`src/rtl/flash_ctrl_pkg.sv`:
```
// Shared register map, command codes and enums for the Avalon-MM flash host.
package flash_ctrl_pkg;

  localparam logic [3:0] REG_ADDR_HI = 4'h1;
  localparam logic [3:0] REG_ADDR_LO = 4'h2;
  localparam logic [3:0] REG_WDATA   = 4'h3;
  localparam logic [3:0] REG_RDATA   = 4'h4;
  localparam logic [3:0] REG_CMD     = 4'h6;

  localparam logic [15:0] CMD_READ    = 16'd2;
  localparam logic [15:0] CMD_PROGRAM = 16'd3;
  localparam logic [15:0] CMD_ERASE   = 16'd4;

  typedef enum logic [1:0] {
    OP_READ    = 2'd0,
    OP_PROGRAM = 2'd1,
    OP_ERASE   = 2'd2,
    OP_RSVD    = 2'd3
  } op_e;

  typedef enum logic [2:0] {
    ST_IDLE,
    ST_WR_AHI,
    ST_WR_ALO,
    ST_WR_DATA,
    ST_WR_CMD,
    ST_WAIT_IRQ,
    ST_RD_DATA,
    ST_RESP
  } state_e;

  function automatic logic [15:0] cmd_code(input op_e op);
    case (op)
      OP_READ:    cmd_code = CMD_READ;
      OP_PROGRAM: cmd_code = CMD_PROGRAM;
      default:    cmd_code = CMD_ERASE;
    endcase
  endfunction

endpackage

```
`src/rtl/flash_tmo_cnt.sv`:
```
// WAIT_IRQ timeout counter: clears while idle, counts while enabled, flags the last allowed cycle.
module flash_tmo_cnt #(
  parameter logic [31:0] TIMEOUT_CYCLES = 32'd3000000,
  parameter int unsigned TW             = 22
) (
  input  logic clk_i,
  input  logic rst_i,
  input  logic clr_i,
  input  logic en_i,
  output logic expire_o
);

  localparam logic [TW-1:0] LIMIT = TW'(TIMEOUT_CYCLES - 32'd1);

  logic [TW-1:0] cnt_q;

  always_ff @(posedge clk_i) begin
    if (rst_i || clr_i) begin
      cnt_q <= '0;
    end else if (en_i) begin
      cnt_q <= cnt_q + TW'(1);
    end
  end

  assign expire_o = (cnt_q == LIMIT);

endmodule

```
`src/rtl/flash_avl_host.sv`:
```
// Sequences user READ/PROGRAM/ERASE requests into Avalon-MM register accesses on a flash controller.
module flash_avl_host
  import flash_ctrl_pkg::*;
#(
  parameter logic [31:0] TIMEOUT_CYCLES = 32'd3000000,
  parameter int unsigned TW             = 22
) (
  input  logic        clk_i,
  input  logic        rst_i,
  input  logic        req_valid_i,
  output logic        req_ready_o,
  input  logic [1:0]  req_op_i,
  input  logic [22:0] req_addr_i,
  input  logic [15:0] req_wdata_i,
  output logic        rsp_valid_o,
  output logic [15:0] rsp_data_o,
  output logic        rsp_err_o,
  output logic [3:0]  avm_addr_o,
  output logic [15:0] avm_wdata_o,
  output logic        avm_write_o,
  output logic        avm_read_o,
  output logic        avm_byteenable_o,
  input  logic        avm_waitrequest_i,
  input  logic [15:0] avm_rdata_i,
  input  logic [1:0]  irq_i
);

  state_e      state_q, state_d;
  op_e         op_q, op_d;
  logic [22:0] addr_q, addr_d;
  logic [15:0] wdata_q, wdata_d;
  logic [3:0]  avm_addr_q, avm_addr_d;
  logic [15:0] avm_wdata_q, avm_wdata_d;
  logic        avm_write_q, avm_write_d;
  logic        avm_read_q, avm_read_d;
  logic        avm_be_q;
  logic        rsp_valid_q, rsp_valid_d;
  logic        rsp_err_q, rsp_err_d;
  logic [15:0] rsp_data_q, rsp_data_d;
  logic        tmo_expire;

  flash_tmo_cnt #(
    .TIMEOUT_CYCLES(TIMEOUT_CYCLES),
    .TW            (TW)
  ) u_tmo (
    .clk_i   (clk_i),
    .rst_i   (rst_i),
    .clr_i   (state_q != ST_WAIT_IRQ),
    .en_i    (state_q == ST_WAIT_IRQ),
    .expire_o(tmo_expire)
  );

  always_comb begin
    state_d    = state_q;
    op_d       = op_q;
    addr_d     = addr_q;
    wdata_d    = wdata_q;
    rsp_err_d  = 1'b0;
    rsp_data_d = rsp_data_q;

    case (state_q)
      ST_IDLE: begin
        if (req_valid_i) begin
          op_d    = op_e'(req_op_i);
          addr_d  = req_addr_i;
          wdata_d = req_wdata_i;
          if (op_e'(req_op_i) == OP_RSVD) begin
            state_d    = ST_RESP;
            rsp_err_d  = 1'b1;
            rsp_data_d = '0;
          end else begin
            state_d = ST_WR_AHI;
          end
        end
      end
      ST_WR_AHI:  if (!avm_waitrequest_i) state_d = ST_WR_ALO;
      ST_WR_ALO:  if (!avm_waitrequest_i) state_d = (op_q == OP_PROGRAM) ? ST_WR_DATA : ST_WR_CMD;
      ST_WR_DATA: if (!avm_waitrequest_i) state_d = ST_WR_CMD;
      ST_WR_CMD:  if (!avm_waitrequest_i) state_d = ST_WAIT_IRQ;
      ST_WAIT_IRQ: begin
        // Error irq outranks done; the timeout only fires when neither is present.
        if (irq_i[1] || (!irq_i[0] && tmo_expire)) begin
          state_d    = ST_RESP;
          rsp_err_d  = 1'b1;
          rsp_data_d = '0;
        end else if (irq_i[0]) begin
          if (op_q == OP_READ) begin
            state_d = ST_RD_DATA;
          end else begin
            state_d    = ST_RESP;
            rsp_data_d = '0;
          end
        end
      end
      ST_RD_DATA: begin
        if (!avm_waitrequest_i) begin
          state_d    = ST_RESP;
          rsp_data_d = avm_rdata_i;
        end
      end
      ST_RESP: state_d = ST_IDLE;
      default: state_d = ST_IDLE;
    endcase

    // Bus outputs are registered, so decode them from the state being entered.
    avm_write_d = 1'b0;
    avm_read_d  = 1'b0;
    avm_addr_d  = '0;
    avm_wdata_d = '0;
    case (state_d)
      ST_WR_AHI: begin
        avm_write_d = 1'b1;
        avm_addr_d  = REG_ADDR_HI;
        avm_wdata_d = {9'd0, addr_d[22:16]};
      end
      ST_WR_ALO: begin
        avm_write_d = 1'b1;
        avm_addr_d  = REG_ADDR_LO;
        avm_wdata_d = addr_d[15:0];
      end
      ST_WR_DATA: begin
        avm_write_d = 1'b1;
        avm_addr_d  = REG_WDATA;
        avm_wdata_d = wdata_d;
      end
      ST_WR_CMD: begin
        avm_write_d = 1'b1;
        avm_addr_d  = REG_CMD;
        avm_wdata_d = cmd_code(op_d);
      end
      ST_RD_DATA: begin
        avm_read_d = 1'b1;
        avm_addr_d = REG_RDATA;
      end
      default: ;
    endcase

    rsp_valid_d = (state_d == ST_RESP);
  end

  always_ff @(posedge clk_i) begin
    if (rst_i) begin
      state_q     <= ST_IDLE;
      op_q        <= OP_READ;
      addr_q      <= '0;
      wdata_q     <= '0;
      avm_addr_q  <= '0;
      avm_wdata_q <= '0;
      avm_write_q <= 1'b0;
      avm_read_q  <= 1'b0;
      avm_be_q    <= 1'b0;
      rsp_valid_q <= 1'b0;
      rsp_err_q   <= 1'b0;
      rsp_data_q  <= '0;
    end else begin
      state_q     <= state_d;
      op_q        <= op_d;
      addr_q      <= addr_d;
      wdata_q     <= wdata_d;
      avm_addr_q  <= avm_addr_d;
      avm_wdata_q <= avm_wdata_d;
      avm_write_q <= avm_write_d;
      avm_read_q  <= avm_read_d;
      avm_be_q    <= 1'b1;
      rsp_valid_q <= rsp_valid_d;
      rsp_err_q   <= rsp_err_d;
      rsp_data_q  <= rsp_data_d;
    end
  end

  assign req_ready_o      = (state_q == ST_IDLE) && !rst_i;
  assign rsp_valid_o      = rsp_valid_q;
  assign rsp_err_o        = rsp_err_q;
  assign rsp_data_o       = rsp_data_q;
  assign avm_addr_o       = avm_addr_q;
  assign avm_wdata_o      = avm_wdata_q;
  assign avm_write_o      = avm_write_q;
  assign avm_read_o       = avm_read_q;
  assign avm_byteenable_o = avm_be_q;

endmodule

```
`config.mk`:
```
export PLATFORM = asap7
export DESIGN_NAME = flash_avl_host
export DESIGN_NICKNAME = d
export VERILOG_FILES = /design/src/rtl/flash_ctrl_pkg.sv /design/src/rtl/flash_tmo_cnt.sv /design/src/rtl/flash_avl_host.sv
export SDC_FILE = /design/constraint.sdc
export NUM_CORES = 1
export LEC_CHECK = 0
export CORE_UTILIZATION = 40
export CORNER = TC
export CTS_CLUSTER_DIAMETER = 5
export CTS_CLUSTER_SIZE = 30
export DETAILED_ROUTE_END_ITERATION = 7
export DONT_BUFFER_PORTS = 1
export PLACE_DENSITY = 0.61
export SLEW_MARGIN = 10
export SYNTH_ARGS = -nofsm -noshare
export SYNTH_HDL_FRONTEND = slang
export SYNTH_HIERARCHICAL = 1
export SYNTH_MINIMUM_KEEP_SIZE = 0
export SYNTH_SLANG_ARGS = --single-unit
```
`constraint.sdc`:
```
# times in ps, capacitances in fF
create_clock -name clk_i -period 380 [get_ports clk_i]
set_input_delay 95 -clock clk_i [delete_from_list [all_inputs] [get_ports clk_i]]
set_output_delay 95 -clock clk_i [all_outputs]
set_load 1 [all_outputs]
```
==> run metrics, run 1 <==
Power Total 0.816 mW; Crit. End Element flip-flop; CTS max path bufs 2; Tightest Hold Check Type primary input to flip-flop; failing checks setup timing; # hold bufs at CTS 0; synthesis warning total 33; clk_skew 5.82 ps; fin. max-slew vios 0; share of layout cells above drive strength 1 22.1%; Int Pwr 0.544 mW; final period demand of the worst path between 300 and 400 ps; RePlAce Congestion 0.555; drt pass-1 iters 4; flop and latch count out of synthesis around 110; Tcrit/Tclk final 104%; Synth Flop Type DFFHQNx1; Switch Pwr between 0.2 and 0.3 mW; clock root buffer BUFx4; worst-path fanout max 59; sw frac between 30% and 40%; clock network power share about a quarter; Worst Max-Slew Pin Slew 139 ps; starting density of the core 40.7%; max-cap viol count 0; Reg area 30.9 µm²; Seq/Total Area, Yosys 41.4%; placed wire-length estimate between 1000 and 1500 µm; clock transition at the registers of the reported paths 31 ps; Worst setup SP type flip-flop; hold endpoint addr_q[0]; pin count of the biggest net entering global routing 69; Clock Sink Count between 100 and 150; drt drc 0; vias in the first global route 4636; Port Buffers 0; LEAKAGE 67.1 nW; DR top layer M5; VDD IR-drop max 2.93 mV; Setup-failing EPs final 16; routed wl M4 148 µm; Netlist Area Pre-Place 74.7 µm²; diode count 0; DRT M2 WL 593 µm; RSZ-0062 raised after global routing no; remaining global-route overflow 0; Fmax 2530 MHz; Fin Hold WS 30.0 ps; clock buffer count from CTS 9; r2r worst-path depth 7; area of the core roughly 180 µm²; multi-input logic area 37.2 µm²; FFs w/ async S/R, synth 0%; setup TNS -107 ps; M3 WL 614 µm; hold path cells 1; vias per cell ~7.0; Layout area overhead 5.41%; final hold vios 0; Slew headroom 56.4%; antenna-violating nets left 0; Post-Syn Nets 657; H-Tree Depth 3; reg-to-reg endpoint avm_wdata_o[2]; vias 4843; hold path startpoint rst_i; CTS tree done; R2R setup slack -15 ps; die area 245 µm²; Setup WS post-layout -15.1 ps; synthesized area per cell between 0.1 and 0.15 µm²; wire length of the first global-routing pass 2250 µm; outcome complete, but fails checks; WS Path Type flip-flop to flip-flop; Die H 15.7 µm; Comb pwr share approximately 28%; WL per Instance 2.06 µm; Tot GR Track Use 7.12%; Critical path origin state_q[2]; DR iter-0 viols 121; # rows 50; Clk Latency, worst-skew pair 68 ps; top cell type's share of synthesized area 41.4%; WL final roughly 1400 µm; leading area contributor after synthesis DFFHQNx1; FILL cells between 900 and 1000; Worst EP arrival around 450 ps; Ports roughly 110; post-synthesis cell count 594; post-synthesis cell type count 34; register share of total power 47.0%; nets@finish ~650; RR Startpoint state_q[2]; pre-CTS setup slack 1.18 ps; Area contributors post-synth DFFHQNx1 41%, OA21x2 6.8%, NOR2x1 6.3%; Required @ worst endpoint about 440 ps; power per cell area between 10000 and 15000 nW/µm²; Die Wd 15.7 µm
-- placed cells by master (no fill, tap or decap), drive strengths merged --
master   netlist  final
OAI22          6      6
OA221          1      1
INV           79     82
AO32           3      3
NOR3           2      2
AND4           4      4
NOR2          55     55
TIELO          1      1
AOI21         22     22
OR2           13     13
CKINVDC        0      1
BUF           38     33
AO31           2      2
OA211          2      2
AOI221         9      9
AND2          16     16
XOR2           5      5
AO21          26     26
AND3          25     25
OR4           10     10
AO221          1      1
OA22           1      1
DFFHQN       106    106
OR5            6      6
OAI21          8      8
OR3           49     49
NAND2         50     50
AND5           3      3
NAND3          1      1
OA21          50     50
-- power groups by stage --
stage | combinational (mW) | clock, mW | sequential, mW
global route | 0.242 | 0.217 | 0.385
detailed placement | 0.228 | 0 | 0.399
finish | 0.229 | 0.204 | 0.384
CTS | 0.229 | 0.209 | 0.384
floorplan | 0.218 | 0 | 0.397
global placement | 0.227 | 0 | 0.399
-- worst max-delay path, stage by stage, from the launching register on --
cell and delay [ps]:
DFFHQNx1 88, AND4x1 38, BUFx10 32, NAND3x1 50, OAI21x1 39, OR3x2 58
OAI22x1 19, OA21x2 26
-- cell type report --
type,instances,area share (%)
Clock buffer,12,2.02
Sequential cell,106,39.3
Tie cell,1,0.0555
Multi-Input combinational cell,370,47.3
Timing Repair Buffer,21,2.48
Tap cell,100,3.70
Inverter,79,4.41
Clock inverter,4,0.833
-- timing repair --
action,4_1_cts,5_1_grt
setup endpoints to repair,2,4
setup buffers,1,1
pin swaps,0,2
resized for setup,0,1
gates cloned,0,0
-- worst max path at each step --
stage	end
CTS	avm_wdata_o[2]
detailed placement	avm_wdata_o[3]
global placement	avm_wdata_o[2]
finish	avm_wdata_o[2]
floorplan	avm_wdata_o[1]
global route	avm_wdata_o[5]
-- state kept, by name, indices dropped and copies added (netlist names), 2 cells and up --
name and cells:
u_tmo/cnt_q 22, op_q 2, avm_wdata_o 16, addr_q 23, rsp_data_o 16, wdata_q 16
state_q 3, avm_addr_o 3
-- synthesized netlist by cell type, drive strengths merged, types with 3 or more instances --
| cell type | instances |
|---|---|
| AND5 | 3 |
| OA21 | 50 |
| NAND2 | 50 |
| OAI21 | 8 |
| OAI22 | 6 |
| OR4 | 10 |
| AND2 | 16 |
| AOI21 | 22 |
| OR2 | 13 |
| AO21 | 26 |
| OR3 | 49 |
| AO32 | 3 |
| AND3 | 25 |
| DFFHQN | 106 |
| INV | 79 |
| AOI221 | 9 |
| NOR2 | 55 |
| OR5 | 6 |
| AND4 | 4 |
| XOR2 | 5 |
| BUF | 38 |
-- per-layer routing --
metal  global-route usage [%]  up-vias
M1                          -     1956
M2                       16.3     2600
M3                       12.5      237
M4                       3.64       50
M5                       2.66        0
M6                          0        0
M7                          0        -
-- kinds of logic after synthesis --
logic type      count (synthesis)  share of synthesized area, %
compound gates                131                          20.3
xor+xnor                        5                          1.07
buf+inv                       117                          8.78
flops                         106                          41.4
other cells                     1                        0.0585
simple gates                  234                          28.4
-- through the flow --
step	instances	util [%]	cell area (µm²)
floorplan	594	-	74.7
global placement	675	41.5	76.3
detailed placement	675	41.5	76.3
CTS	692	42.8	78.6
global route	693	42.9	78.7
finish	693	42.9	78.7
Power figures use the tool's default switching activity.
==> inputs of run 2 (changes only) <==
Settings changed: CORE_UTILIZATION 40 to 57, PLACE_DENSITY 0.61 to 0.82, SLEW_MARGIN 10 to 30.
Clock period 380 ps to 330 ps, I/O delays scaled along.
==> run 2 against run 1 <==
Net effect:
- the run still ends with setup timing unresolved
- clock skew shrank 1.2 ps
- combinational power grew 24%
- clock power grew 13%
- core utilization grew 20 points
- routed wire length shrank 4.0%
- worst hold slack lost 13 ps
- worst setup slack gained 12 ps
- total power grew 17%
- fmax grew 19%
- critical path depth grew 2
- clock-buffer cell count grew 2
- final area grew 2.9%
- critical path type unchanged
- largest cell class unchanged
==> run metrics, run 2 (synthesis gave the netlist of run 1 again) <==
outcome complete, but fails checks; failing checks setup timing; Setup WS post-layout -3.22 ps; Clk Latency, worst-skew pair between 60 and 70 ps; pin count of the biggest net entering global routing 69; H-Tree Depth 3; Worst EP arrival 386 ps; Slew headroom a little over half; nets@finish between 600 and 700; WS Path Type flip-flop to flip-flop; wire length of the first global-routing pass about 2200 µm; Fmax approximately 3000 MHz; clock network power share 24.1%; CTS tree done; clock transition at the registers of the reported paths 28 ps; Worst setup SP type flip-flop; die area around 180 µm²; final period demand of the worst path 333 ps; worst-path fanout max 8; remaining global-route overflow 0; Top delay family on crit path compound AO/OA/AOI/OAI gates; DRT M2 WL 510 µm; Comb pwr share 29.7%; Int Pwr 0.657 mW; clock root buffer BUFx4; WL per Instance 1.94 µm; Clock Sink Count between 100 and 150; diode count 0; vias in the first global route 4840; Setup-failing EPs final 7; power per cell area between 10000 and 15000 nW/µm²; clk_skew 4.65 ps; Port Buffers 0; antenna-violating nets left 0; DR iter-0 viols just over 100; M3 WL 636 µm; CTS max path bufs 2; Ports ~110; Util after Layout 62.7%; RSZ-0062 raised after global routing yes; critical path buffer and inverter count 1; Worst Max-Slew Pin Slew 151 ps; routed wl M4 ~140 µm; setup TNS -13.5 ps; # hold bufs at CTS 0; placed wire-length estimate 1030 µm; CP max-delay cell DFFHQNx1; most common cell after layout, fill and taps aside DFFHQNx1; Power Total 0.954 mW; share of layout cells above drive strength 1 26.2%; Crit. End Element flip-flop; vias per cell around 7.1; Die Wd 13.4 µm; max FFs per register 23; Die H 13.4 µm; # rows 42; crit-path max cell delay 59 ps; CP cell instances OR5x1 > INVx1 > AND4x1 > OR3x1 > AO221x2 > NOR2x2 > AO21x1 > AOI21x1 > OA21x2; FILL cells between 600 and 700; clock buffer count from CTS 9; max-cap viol count 0; WL final 1370 µm; Layout area overhead 8.51%; Biggest register addr_q; Required @ worst endpoint 383 ps; starting density of the core 57.8%; pre-CTS setup slack -15.8 ps; LEAKAGE 73.4 nW; final hold vios 0; sw frac 31.2%; most frequent cells in the layout 106 x DFFHQNx1, 78 x INVx1, 54 x NOR2x1; vias 5009; RePlAce Congestion around 0.58; fin. max-slew vios 0; register share of total power between 40 and 50%; biggest regs addr_q x23, u_tmo/cnt_q x22; VDD IR-drop max 4.29 mV; Tcrit/Tclk final 101%; area of the core ~130 µm²; Tot GR Track Use 9.41%; Switch Pwr 0.298 mW; Tightest Hold Check Type primary input to flip-flop; drt pass-1 iters 3; drt drc 0
## run 2: changes by cell type in the layout (fill, tap and decap cells not counted), sizes merged
cell	before	now
BUF	33	69
CKINVDC	1	0
INV	82	79
## run 2: metrics by stage
step / hold WS, ps / instances / cell area (µm²)
5_1_grt: 14.1 / 709 / 81.1
6_report: 16.7 / 709 / 81.1
3_5_place_dp: 65.7 / 685 / 78.2
3_3_place_gp: 65.6 / 685 / 78.2
2_1_floorplan: 57.1 / 594 / 74.7
4_1_cts: 18.2 / 707 / 80.8
## run 2: layer usage
layer / vias to the layer above / share of wire (%) / track usage [%]
M1: 2022 / - / -
M2: 2628 / 37 / 20.4
M3: 283 / 46 / 18.1
M4: 74 / 10 / 3.57
M5: 2 / 6.2 / 4.20
M6: 0 / 0 / 0
M7: - / 0 / 0
## run 2: power groups by stage
stage	Sequential (mW)	Combinational (mW)	Clock, mW
2_1_floorplan	0.457	0.251	0
3_3_place_gp	0.458	0.275	0
3_5_place_dp	0.458	0.278	0
4_1_cts	0.441	0.284	0.232
5_1_grt	0.442	0.299	0.242
6_report	0.441	0.284	0.230
## run 2: final cells by class
type                            count  area, µm²  area share (%)
Clock buffer                       14       1.95            2.41
Inverter                           79       3.47            4.28
Multi-Input combinational cell    370       37.2            45.9
Sequential cell                   106       30.9            38.1
Tap cell                           84       2.45            3.02
Tie cell                            1     0.0437          0.0540
Timing Repair Buffer               55       5.02            6.19
## run 2: path summary, 6_finish.rpt
kind | start | end | slack (ps) | depth (start not counted)
worst max-delay path | u_tmo/cnt_q[10] | avm_wdata_o[3] | -3 | 9
worst min-delay path | rst_i | addr_q[4] | 17 | 1
worst max register to register | u_tmo/cnt_q[10] | avm_wdata_o[3] | -3 | 9
worst min register to register | addr_q[9] | addr_q[9] | 66 | 2
## run 2: what timing repair did
action | 4_1_cts | 5_1_grt
endpoints found under the setup margin | 16 | 17
pin swaps | 11 | 4
gates resized for setup | 1 | 2
setup buffers | 8 | 2
## run 2: worst reg2reg max path, delay by kind of cell (launching register included)
kind / cells / stage delay (ps)
DFF: 1 / 59
buffers and inverters: 1 / 13
AOI/OAI and AO/OA: 4 / 127
and+or+nand+nor: 4 / 122
==> inputs of run 3 (changes only) <==
Settings changed: CORE_UTILIZATION 57 to 50, PLACE_DENSITY 0.82 to 0.74.
==> run 3 against run 2 <==
Net effect:
- the run still ends with setup timing unresolved
- clock power about the same
- fmax decreased by 0.78%
- sequential power about the same
- core utilization decreased by 6.7 points
- via count decreased by 0.92%
- routed wire length increased by 3.7%
- clock skew increased by 0.61 ps
- final cell count increased by 0.42%
- final area decreased by 0.18%
- register-to-register slack got worse by 3 ps
- critical endpoint is now avm_wdata_o[4]
==> run metrics, run 3 (synthesis gave the netlist of run 1 again) <==
outcome complete, but fails checks; failing checks setup timing; Final Cell Area 80.9 µm²; reg-to-reg endpoint avm_wdata_o[4]; Fin Hold WS 21.2 ps; WL final 1420 µm; placed wire-length estimate 1080 µm; Worst setup SP type flip-flop; DR iter-0 viols 101; drt drc 0; hold path cells 1; Clk Latency, worst-skew pair approximately 67 ps; vias per cell 6.97; hold endpoint addr_q[4]; antenna-violating nets left 0; Crit. End Element flip-flop; Power Total between 0.9 and 1 mW; Biggest register addr_q; max-cap viol count 0; worst-path fanout max 8; Tightest Hold Check Type primary input to flip-flop; Worst EP arrival ~390 ps; Tot GR Track Use 8.83%; Layout area overhead 8.31%; Setup WS post-layout -5.84 ps; Switch Pwr 0.303 mW; most common cell after layout, fill and taps aside DFFHQNx1; WL per Instance 2.00 µm; Clock Sink Count 106; final period demand of the worst path about 340 ps; crit-path max cell delay approximately 58 ps; RR Startpoint u_tmo/cnt_q[10]; drt pass-1 iters 4; H-Tree Depth 3; power per cell area 11800 nW/µm²; clk_skew 5.26 ps; Comb pwr share a little under a third; register share of total power 46.1%; Placed Area 78.4 µm²; fin. max-slew vios 0; share of layout cells above drive strength 1 26.3%; r2r worst-path depth 9; critical path buffer and inverter count 1; Die Wd around 14 µm; final hold vios 0; RePlAce Congestion roughly 0.56; Slew headroom 45.7%; Fmax just under 3000 MHz; vias 4963; vias in the first global route 4852; Top delay family on crit path compound AO/OA/AOI/OAI gates; CP max-delay cell DFFHQNx1; RSZ-0062 raised after global routing yes; pin count of the biggest net entering global routing between 60 and 70; Critical path origin u_tmo/cnt_q[10]; remaining global-route overflow 0; Setup-failing EPs final 7; CP cell instances OR5x1 > INVx1 > AND4x1 > OR3x1 > AO221x2 > NOR2x2 > AO21x1 > AOI21x1 > OA21x2; most frequent cells in the layout 105 x DFFHQNx1, 78 x INVx1, 54 x NOR2x1; die area between 200 and 250 µm²; pre-CTS setup slack -16.3 ps; starting density of the core 51.8%; R2R setup slack -6 ps; Ports approximately 110; biggest regs addr_q x23, u_tmo/cnt_q x22; Int Pwr 0.655 mW; clock network power share 23.9%; clock buffer count from CTS 9; clock transition at the registers of the reported paths between 20 and 30 ps; Worst Max-Slew Pin Slew 174 ps; Required @ worst endpoint 384 ps; Tcrit/Tclk final 102%; CTS tree done; Die H roughly 14 µm; wire length of the first global-routing pass 2270 µm; area of the core 144 µm²; LEAKAGE 72.6 nW; sw frac 31.6%; CTS max path bufs 2; hold path startpoint rst_i; diode count 0; clock root buffer BUFx4; # rows 44; max FFs per register 23; nets@finish roughly 680; VDD IR-drop max 2.87 mV; Port Buffers 0; WS Path Type flip-flop to flip-flop
run 3: metrics by stage:
step	cells	setup TNS, ps	util, %
floorplan	594	-401	-
global placement	691	-67.9	54.3
detailed placement	691	-137	54.3
CTS	709	-38.8	55.9
global route	712	-113	56.1
finish	712	-30.8	56.1
run 3: worst max-delay path by stage:
stage / to / slack [ps] / cells after the start
final: avm_wdata_o[4] / -6 / 9
after CTS: avm_wdata_o[4] / -6 / 9
after global placement: avm_wdata_o[3] / -10 / 9
after detailed placement: avm_wdata_o[4] / -16 / 9
after floorplan: avm_wdata_o[1] / -31 / 11
after global routing: avm_wdata_o[4] / -12 / 9
run 3: layer usage:
layer | vias to the layer above | wire length (µm) | track usage [%]
M7 | - | 0 | 0
M6 | 0 | 0 | 0
M5 | 0 | 90 | 4.04
M4 | 66 | 144 | 3.33
M3 | 259 | 640 | 16.6
M2 | 2619 | 549 | 19.4
M1 | 2019 | - | -
run 3: cell type report:
| cell class | count | area [µm²] |
|---|---|---|
| clock buffer | 15 | 1.94 |
| tie | 1 | 0.0437 |
| sequential | 106 | 30.9 |
| timing repair buffer | 53 | 4.75 |
| multi-input combinational | 370 | 37.2 |
| tap | 88 | 2.57 |
| inverter | 79 | 3.47 |
| fill | 724 | 63.4 |
run 3: power groups by stage:
stage / registers (mW) / clock network (mW) / logic [mW]
2_1_floorplan: 0.457 / 0 / 0.251
3_3_place_gp: 0.459 / 0 / 0.278
3_5_place_dp: 0.459 / 0 / 0.281
4_1_cts: 0.442 / 0.231 / 0.284
5_1_grt: 0.443 / 0.240 / 0.302
6_report: 0.442 / 0.229 / 0.287
run 3: repair_timing:
action,4_1_cts,5_1_grt
setup endpoints to repair,17,18
setup buffers,3,3
pin swaps,5,8
hold buffers,0,0
gates resized for setup,2,1
